**src/rtl/round_timer_ctrl_if.sv**
```systemverilog
// Host command / status bundle between the timer PIO and the round countdown.
// The master drives commands; the slave (timer) drives status back.
interface round_timer_ctrl_if;
    logic       cmd_valid;
    logic [1:0] cmd_op;
    logic [6:0] cmd_value;
    logic [6:0] time_num;
    logic       running;
    logic       paused;
    logic       expired;
    logic       expire_pulse;
    logic       second_tick;
    logic       warn;
    logic       cmd_ack;

    modport master (
        output cmd_valid, cmd_op, cmd_value,
        input  time_num, running, paused, expired, expire_pulse, second_tick, warn, cmd_ack
    );

    modport slave (
        input  cmd_valid, cmd_op, cmd_value,
        output time_num, running, paused, expired, expire_pulse, second_tick, warn, cmd_ack
    );
endinterface

```
**src/rtl/round_timer_ctrl.sv**
```systemverilog
// Commanded round countdown: LOAD/START/PAUSE/CLEAR on cmd_valid rising edge, one decrement per CLK_HZ cycles.
// All outputs registered, one-cycle command latency; no backpressure, a command is acknowledged the cycle after its edge.
module round_timer_ctrl #(
    parameter int CLK_HZ   = 50_000_000,
    parameter int MAX_TIME = 99,
    parameter int WARN_AT  = 5
) (
    input  logic               clk,
    input  logic               reset,
    round_timer_ctrl_if.slave  tif
);
    localparam int             PW         = (CLK_HZ > 1) ? $clog2(CLK_HZ) : 1;
    localparam logic [PW-1:0]  PRESC_LAST = PW'(CLK_HZ - 1);
    localparam logic [6:0]     MAX_T      = 7'(MAX_TIME);
    localparam logic [6:0]     WARN_T     = 7'(WARN_AT);

    typedef enum logic [1:0] {ST_IDLE, ST_RUN, ST_PAUSE, ST_DONE} state_t;
    typedef enum logic [1:0] {OP_LOAD = 2'b00, OP_START = 2'b01, OP_PAUSE = 2'b10, OP_CLEAR = 2'b11} op_t;

    state_t          state_q, state_nxt;
    logic [6:0]      time_q, time_nxt;
    logic [PW-1:0]   presc_q, presc_nxt;
    logic            cmd_q;
    logic            ack_q, ack_nxt;
    logic            tick_q, tick_nxt;
    logic            xp_q, xp_nxt;
    logic            warn_q, warn_nxt;

    logic            cmd_edge;
    logic [6:0]      load_val;
    logic            presc_wrap;
    logic [PW-1:0]   presc_step;

    assign cmd_edge   = tif.cmd_valid & ~cmd_q;
    assign load_val   = (tif.cmd_value > MAX_T) ? MAX_T : tif.cmd_value;
    assign presc_wrap = (state_q == ST_RUN) && (presc_q == PRESC_LAST);
    assign presc_step = presc_wrap ? '0 : presc_q + PW'(1);

    always_ff @(posedge clk) begin
        if (reset) begin
            state_q <= ST_IDLE;
            time_q  <= '0;
            presc_q <= '0;
            cmd_q   <= 1'b0;
            ack_q   <= 1'b0;
            tick_q  <= 1'b0;
            xp_q    <= 1'b0;
            warn_q  <= 1'b0;
        end else begin
            state_q <= state_nxt;
            time_q  <= time_nxt;
            presc_q <= presc_nxt;
            cmd_q   <= tif.cmd_valid;
            ack_q   <= ack_nxt;
            tick_q  <= tick_nxt;
            xp_q    <= xp_nxt;
            warn_q  <= warn_nxt;
        end
    end

    always_comb begin
        state_nxt = state_q;
        time_nxt  = time_q;
        presc_nxt = presc_q;
        ack_nxt   = 1'b0;
        tick_nxt  = 1'b0;
        xp_nxt    = 1'b0;

        if (cmd_edge) begin
            // A command always beats a same-cycle tick; the tick's decrement is lost.
            ack_nxt = 1'b1;
            case (op_t'(tif.cmd_op))
                OP_LOAD: begin
                    time_nxt  = load_val;
                    presc_nxt = '0;
                    if (state_q == ST_DONE) begin
                        state_nxt = ST_IDLE;
                    end else if (state_q == ST_RUN && load_val == 7'd0) begin
                        state_nxt = ST_DONE;
                        xp_nxt    = 1'b1;
                    end
                end
                OP_START: begin
                    if (state_q == ST_IDLE || state_q == ST_PAUSE) begin
                        if (time_q == 7'd0) begin
                            state_nxt = ST_DONE;
                            xp_nxt    = 1'b1;
                        end else begin
                            state_nxt = ST_RUN;
                        end
                    end else if (state_q == ST_RUN) begin
                        presc_nxt = presc_step;
                    end
                end
                OP_PAUSE: begin
                    if (state_q == ST_RUN) begin
                        state_nxt = ST_PAUSE;
                        presc_nxt = presc_wrap ? '0 : presc_q;
                    end
                end
                OP_CLEAR: begin
                    state_nxt = ST_IDLE;
                    time_nxt  = '0;
                    presc_nxt = '0;
                end
                default: ;
            endcase
        end else if (state_q == ST_RUN) begin
            presc_nxt = presc_step;
            if (presc_wrap) begin
                tick_nxt = 1'b1;
                time_nxt = (time_q != 7'd0) ? time_q - 7'd1 : 7'd0;
                if (time_q <= 7'd1) begin
                    state_nxt = ST_DONE;
                    xp_nxt    = 1'b1;
                end
            end
        end

        warn_nxt = (state_nxt == ST_RUN) && (time_nxt <= WARN_T) && (time_nxt != 7'd0);
    end

    assign tif.time_num     = time_q;
    assign tif.running      = (state_q == ST_RUN);
    assign tif.paused       = (state_q == ST_PAUSE);
    assign tif.expired      = (state_q == ST_DONE);
    assign tif.expire_pulse = xp_q;
    assign tif.second_tick  = tick_q;
    assign tif.warn         = warn_q;
    assign tif.cmd_ack      = ack_q;
endmodule
```
**src/flat_wrapper.sv**
```systemverilog
// flat-port wrapper written by rule: the top's interface ports become plain ports
module round_timer_ctrl_flat 
#(
    parameter int CLK_HZ   = 50_000_000,
    parameter int MAX_TIME = 99,
    parameter int WARN_AT  = 5
)
  (clk, reset, tif_cmd_valid, tif_cmd_op, tif_cmd_value, tif_time_num, tif_running, tif_paused, tif_expired, tif_expire_pulse, tif_second_tick, tif_warn, tif_cmd_ack);
  round_timer_ctrl_if tif_i ();
  input  logic clk;
  input  logic reset;
  input wire logic [$bits(tif_i.cmd_valid)-1:0] tif_cmd_valid;
  input wire logic [$bits(tif_i.cmd_op)-1:0] tif_cmd_op;
  input wire logic [$bits(tif_i.cmd_value)-1:0] tif_cmd_value;
  output wire logic [$bits(tif_i.time_num)-1:0] tif_time_num;
  output wire logic [$bits(tif_i.running)-1:0] tif_running;
  output wire logic [$bits(tif_i.paused)-1:0] tif_paused;
  output wire logic [$bits(tif_i.expired)-1:0] tif_expired;
  output wire logic [$bits(tif_i.expire_pulse)-1:0] tif_expire_pulse;
  output wire logic [$bits(tif_i.second_tick)-1:0] tif_second_tick;
  output wire logic [$bits(tif_i.warn)-1:0] tif_warn;
  output wire logic [$bits(tif_i.cmd_ack)-1:0] tif_cmd_ack;
  assign tif_i.cmd_valid = tif_cmd_valid;
  assign tif_i.cmd_op = tif_cmd_op;
  assign tif_i.cmd_value = tif_cmd_value;
  assign tif_time_num = tif_i.time_num;
  assign tif_running = tif_i.running;
  assign tif_paused = tif_i.paused;
  assign tif_expired = tif_i.expired;
  assign tif_expire_pulse = tif_i.expire_pulse;
  assign tif_second_tick = tif_i.second_tick;
  assign tif_warn = tif_i.warn;
  assign tif_cmd_ack = tif_i.cmd_ack;
  round_timer_ctrl #(.CLK_HZ(CLK_HZ), .MAX_TIME(MAX_TIME), .WARN_AT(WARN_AT)) u_core (.clk(clk), .reset(reset), .tif(tif_i));
endmodule
```
**config.mk**
```make
export PLATFORM = ihp-sg13g2
export DESIGN_NAME = round_timer_ctrl_flat
export DESIGN_NICKNAME = d
export VERILOG_FILES = /design/src/rtl/round_timer_ctrl_if.sv /design/src/rtl/round_timer_ctrl.sv /design/src/flat_wrapper.sv
export SDC_FILE = /design/constraint.sdc
export NUM_CORES = 1
export LEC_CHECK = 0
export BUFFER_PORTS_ARGS = -buffer_cell sg13g2_buf_2
export CAP_MARGIN = 20
export CORE_MARGIN = 22
export CORE_UTILIZATION = 59
export CTS_CLUSTER_SIZE = 8
export DETAILED_ROUTE_END_ITERATION = 12
export PLACE_DENSITY = 0.78
export SETUP_SLACK_MARGIN = 0.02
export SKIP_CTS_REPAIR_TIMING = 1
export SLEW_MARGIN = 10
export SYNTH_ARGS = -nofsm -noshare
export SYNTH_HDL_FRONTEND = slang
export SYNTH_SLANG_ARGS = --single-unit
export TNS_END_PERCENT = 10
```
**constraint.sdc**
```tcl
create_clock -name clk -period 1.7 [get_ports clk]
set_input_delay 0.085 -clock clk [delete_from_list [all_inputs] [get_ports clk]]
set_output_delay 0.085 -clock clk [all_outputs]
set_load 0.03 [all_outputs]
```
* Yosys cells after proc, flatten, opt, wreduce, memory -nomap -nowiden
Index checks and enable logic that the tools add are counted.
** Word-level totals
- Bits in registers :: 40
- Bits of input ports :: 12
- Output and inout bits :: 14
- Logic and storage cells :: 75
** Cells by class
- Add/subtract/negate cells :: 2
- Order comparisons :: 3
- Equal/unequal tests :: 11
- Multiplexer cells :: 34
- Bitwise operators :: 3
- Reduce and logical (&&, ||, !) cells :: 14
** Operators by type and width (count)
- 26-bit 2-to-1 mux :: 6
- 26-bit case mux with 3 select lines :: 1
- 7-bit 2-to-1 mux :: 5
- 26-bit by 1-bit adder with 26-bit output (second input constant) :: 1
- 26-bit == test (second input constant) :: 1
- 2-bit 2-to-1 mux :: 9
- 7-bit zero test :: 2
- 7-bit case mux with 2 select lines :: 1
- 7-bit nonzero test :: 2
- 1-bit 2-to-1 mux :: 10
- 3-bit != test (second input constant) :: 3
- 2-bit == test (second input constant) :: 4
- 2-bit case mux with 4 select lines :: 1
- 7-bit greater-than comparator (second input constant) :: 1
- 7-bit by 1-bit less-or-equal comparator with 1-bit output (second input constant) :: 1
- 7-bit by 3-bit less-or-equal comparator with 1-bit output (second input constant) :: 1
- 7-bit by 1-bit subtractor with 7-bit output (second input constant) :: 1
- 2-bit by 1-bit == test with 1-bit output (second input constant) :: 3
- 1-bit logical AND :: 4
- 2-bit zero test :: 2
- 3-bit AND reduction :: 1
- 3-bit OR reduction :: 1
- 1-bit inverter :: 2
- 1-bit case mux with 2 select lines :: 1
- other kinds (3) :: 3

* Longest topological paths before layout
- Word-level depth :: 11
- Depth in mapped cells :: 9
- Gate-level depth less buffers :: 8

* Least setup slack after synthesis
Ideal clock, no wire load.
- Kind :: reg-to-reg
- Start point :: register u_core.state_q[1]
- End point :: register u_core.warn_q (netlist: u_core.tif.warn)
- Library setup time :: 139 ps
- Arrival time :: 1338 ps
- Required time :: 1561 ps
- Slack :: 223 ps
- Stages on the path, launching flop included :: 9
- Path buffers :: 0
- Period minus slack after synthesis :: 1477 ps
- Path through :: dfrbpq_1 -> nand2b_2 -> inv_2 -> nand4_1 -> nor4_2 -> a21oi_1 -> a221oi_1 -> nand4_1 -> nor4_1
** Between the ends
- Cells in the longest elaborated chain, start to end :: 9
- Elaborated cells between the ends (all ways) :: 24
- Classes of those cells :: order compare (1); eq/ne (4); mux (12); reduce/logical (7)
** Ends and longest elaborated chain
- from (decl) :: line round_timer_ctrl.sv:20 : state_t state_q, state_nxt;
- from (signal assigned) :: line round_timer_ctrl.sv:50 : state_q <= state_nxt;
- 2-bit by 1-bit == test with 1-bit output *
- via tif_running :: line flat_wrapper.sv:16 : output wire logic [$bits(tif_i.running)-1:0] tif_running;
- branches (longest 7 deep; another with 7-bit by 3-bit less-or-equal comparator with 1-bit output)
- 1-bit logical AND * :: line round_timer_ctrl.sv:120 : warn_nxt = (state_nxt == ST_RUN) && (time_nxt <= WARN_T) && (time_nxt != 7'd0);
- to (signal assigned) :: line round_timer_ctrl.sv:57 : warn_q <= warn_nxt;
- to (decl) :: line round_timer_ctrl.sv:27 : logic warn_q, warn_nxt;
Mark *: on every way through the listed nets, which the timed path passes.
A chain may end at the register's enable or synchronous reset.

* Worst setup path after layout
- Start point :: register u_core.presc_q[1]
- End point :: register u_core.warn_q (netlist: u_core.tif.warn)
** Between the ends
- Cells in the longest elaborated chain, start to end :: 8
- Elaborated cells between the ends (all ways) :: 13
- Classes of those cells :: order compare (1); eq/ne (2); mux (6); reduce/logical (4)
** Ends and longest elaborated chain
- from (decl) :: line round_timer_ctrl.sv:22 : logic [PW-1:0] presc_q, presc_nxt;
- from (signal assigned) :: line round_timer_ctrl.sv:52 : presc_q <= presc_nxt;
- 26-bit == test * :: line round_timer_ctrl.sv:36 : assign presc_wrap = (state_q == ST_RUN) && (presc_q == PRESC_LAST);
- 1-bit logical AND * :: line round_timer_ctrl.sv:36
- 7-bit 2-to-1 mux / 2-bit 2-to-1 mux (equally long branches) :: line round_timer_ctrl.sv:110 : if (presc_wrap) begin
- 7-bit 2-to-1 mux / 2-bit 2-to-1 mux (equally long branches) :: line round_timer_ctrl.sv:108 : end else if (state_q == ST_RUN) begin
- 7-bit 2-to-1 mux / 2-bit 2-to-1 mux (equally long branches) :: line round_timer_ctrl.sv:69 : if (cmd_edge) begin
- 7-bit by 3-bit less-or-equal comparator with 1-bit output / 2-bit by 1-bit == test with 1-bit output (equally long branches) :: line round_timer_ctrl.sv:120
- 1-bit logical AND :: line round_timer_ctrl.sv:120
- 1-bit logical AND * :: line round_timer_ctrl.sv:120
Mark *: on every way between the ends. The rest lies on a longest branch, timed or not.

==> metrics <==
slowest cell on the critical path nand4_1; layout cell share with drive strength beyond 1 12.0%; Final Hold Viols 0; die area about 17,000 µm²; Metal3 wire len around 3500 µm; CP arrival ~1700 ps; type of the worst setup path reg -> reg; max_slew headroom 87.7%; worst hold endpoint u_core.tif.time_num[4]; largest net degree at the start of global routing 9; Max Slew Vio Count 0; Antenna Cells 0; Die Span X approximately 130 µm; first-pass GRT wire length about 14,000 µm; FF-to-FF setup slack ~87 ps; CTS tree built; Yosys reg bits 40; Worst setup EP type flip-flop; crit path cell chain and4_1, nand4_1, nor4_2, a21oi_1, a221oi_1, nand4_1, nor4_1; clock sink count 40; routed length on Metal2 between 4000 and 5000 µm; Hold Crit Depth 3; core area approximately 7100 µm²; Non-Filler Instances 383; maximum level of the CTS H-tree 3; post-DR wirelength/cell about 22 µm; outcome finished clean; Max FO, Critical Path 5; peak supply drop roughly 7 mV; starting density of the core 61.7%; multi-input logic area between 2000 and 2500 µm²; Final min period ~1600 ps; Synth area leaders dfrbpq_1 (44%), nor2_1 (7.2%), xnor2_1 (5.9%); P per Cell Area roughly 350 nW/µm²; Max Used Layer Metal4; Critical Path Most Common Cell nand4_1; vias per inst ~6.1; Layout area overhead 17.7%; hold_sp tif_cmd_value[4]; GRT overflow 0; initial antenna violation count 0; Well Taps 0; post-DP HPWL between 6000 and 7000 µm; top cell type's share of synthesized area between 40% and 50%; Num CTS Buffers 9; final setup TNS 0 ps; Worst-path clk slew around 40 ps; Final Skew a little over 5 ps; RR Endpoint u_core.tif.warn; CP bufs+invs 0; Post-route DRC 0; Total GRT Usage 7.10%; Placer Congestion 0.504; Max-cap violations 0; clock latency on the worst-skew pair about 230 ps; I/O pins 26; final antenna-violating net count 0; tightest hold margin between 40 and 50 ps; max-fanout violation count 0; ys flop type dfrbpq_1; Worst EP required approximately 1800 ps; Seq/Total Area, Yosys about 44%; Detailed Route WL 8430 µm; # setup viols final 0; Seq. cell area 1960 µm²; row count 22; Die H between 100 and 150 µm; Mapped Area 4410 µm²; vias in the first global route ~2.3k; Period Utilization, post-route between 90% and 100%; Root Buffer buf_4; routed wl Metal4 approximately 690 µm; Leak Pwr between 100 and 150 nW; Setup crit start kind flip-flop; first-pass detailed-route iteration total 4; initial DRC count 92; placed cells 368; worst hold path type in -> reg; yosys warns 1; fill count around 370; RSZ-0062 raised after global routing true; max frequency ~0.62 GHz; post-synthesis cell type count 35; via count about 2.3k; deepest clock path buffer count 2; Syn Area/Cell 15.1 µm²; critical path's top delay family simple AND/OR/NAND/NOR gates; Layout Nets a little under 400; R2R Path Start u_core.presc_q[1]; synthesized instance count 293; Max stage delay on crit path 260 ps; Worst Max-Slew Pin Slew between 300 and 400 ps; port bufs 25; cell accounting for the most synthesized area dfrbpq_1; worst r2r path cells 7
==> power breakdown <==
| part | internal, W | switching (W) | total [W] |
|---|---|---|---|
| Sequential | 0.00129 | 0.00000727 | 0.00129 |
| Clock | 0.000194 | 0.000208 | 0.000402 |
| Combinational | 0.0000485 | 0.0000881 | 0.000137 |
| Total | 0.00153 | 0.000303 | 0.00183 |
==> layer usage <==
layer / GRT usage (%) / vias to the layer above
Metal3: 10.2 / 122
Metal4: 0.325 / 0
Metal5: 0 / -
Metal2: 19.1 / 1014
Metal1: - / 1195
==> synth_stat cells, drive strengths merged, types with 4 or more instances <==
| cell type | instances |
|---|---|
| nor2b | 11 |
| nor4 | 16 |
| nor3 | 18 |
| inv | 11 |
| xnor2 | 18 |
| o21ai | 10 |
| dfrbpq | 40 |
| buf | 10 |
| and2 | 6 |
| a21oi | 14 |
| nand3 | 10 |
| nand4 | 14 |
| and3 | 5 |
| nand2 | 24 |
| nand2b | 9 |
| a22oi | 6 |
| or3 | 4 |
| or2 | 6 |
| nor2 | 45 |
==> area by class of cell <==
class | instances | share of cell area (%)
tie | 40 | 5.59
inverter | 11 | 1.19
timing repair buffer | 52 | 8.56
sequential | 40 | 37.7
multi-input combinational | 231 | 44.4
clock buffer | 9 | 2.52
==> tightest hold or removal path, cell delays in order <==
cell and delay (ps):
buf_2 60, nand2_1 40, a21oi_1 50
==> through the flow <==
step | total power, W | utilization, % | area, µm² | setup WS [ps]
4_1_cts | 0.00184 | 71.8 | 5130 | 61.7
6_report | 0.00183 | 72.7 | 5190 | 87.4
5_1_grt | 0.00189 | 72.7 | 5190 | -4.77
2_1_floorplan | 0.00139 | - | 4690 | 223
3_5_place_dp | 0.00144 | 69.9 | 5000 | 76.1
3_3_place_gp | 0.00144 | 69.9 | 5000 | 122
==> placed cells by master (no fill, tap or decap), drive strengths merged <==
master       netlist  final
buf               10     59
nor2              45     45
dfrbpq            40     40
tiehi              1     40
nand2             24     24
xnor2             18     18
nor3              18     18
nor4              16     16
nand4             14     14
a21oi             14     14
nor2b             11     11
inv               11     11
nand3             10     10
o21ai             10     10
nand2b             9      9
or2                6      6
a22oi              6      6
and2               6      6
and3               5      5
or3                4      4
xor2               3      3
mux2               3      3
a21o               3      3
and4               2      2
nand3b             2      2
dlygate4sd3        0      2
or4                1      1
a221oi             1      1
==> cells by family after synthesis <==
kind of cell    share of synthesized area [%]
simple gates                             36.3
mux                                      1.23
other cells                             0.165
xor+xnor                                 6.91
buf+inv                                  3.21
flops                                    44.4
compound gates                           7.73
==> flip-flops by register name, summed over array words and instances (netlist names) <==
name,cells
u_core.tif.time_num,7
u_core.tif.warn,1
u_core.cmd_q,1
u_core.state_q,2
u_core.tif.second_tick,1
u_core.presc_q,26
u_core.tif.expire_pulse,1
u_core.tif.cmd_ack,1
==> worst max-delay path by stage <==
stage	start	to	slack, ps	depth (start not counted)
3_3_place_gp	u_core.presc_q[8]	u_core.tif.warn	120	7
5_1_grt	u_core.presc_q[1]	u_core.tif.warn	-5	7
4_1_cts	u_core.presc_q[1]	u_core.tif.warn	60	7
3_5_place_dp	u_core.presc_q[1]	u_core.tif.warn	80	7
6_report	u_core.presc_q[1]	u_core.tif.warn	90	7
2_1_floorplan	u_core.state_q[1]	u_core.tif.warn	220	8
(Power assumes the default switching activity.)
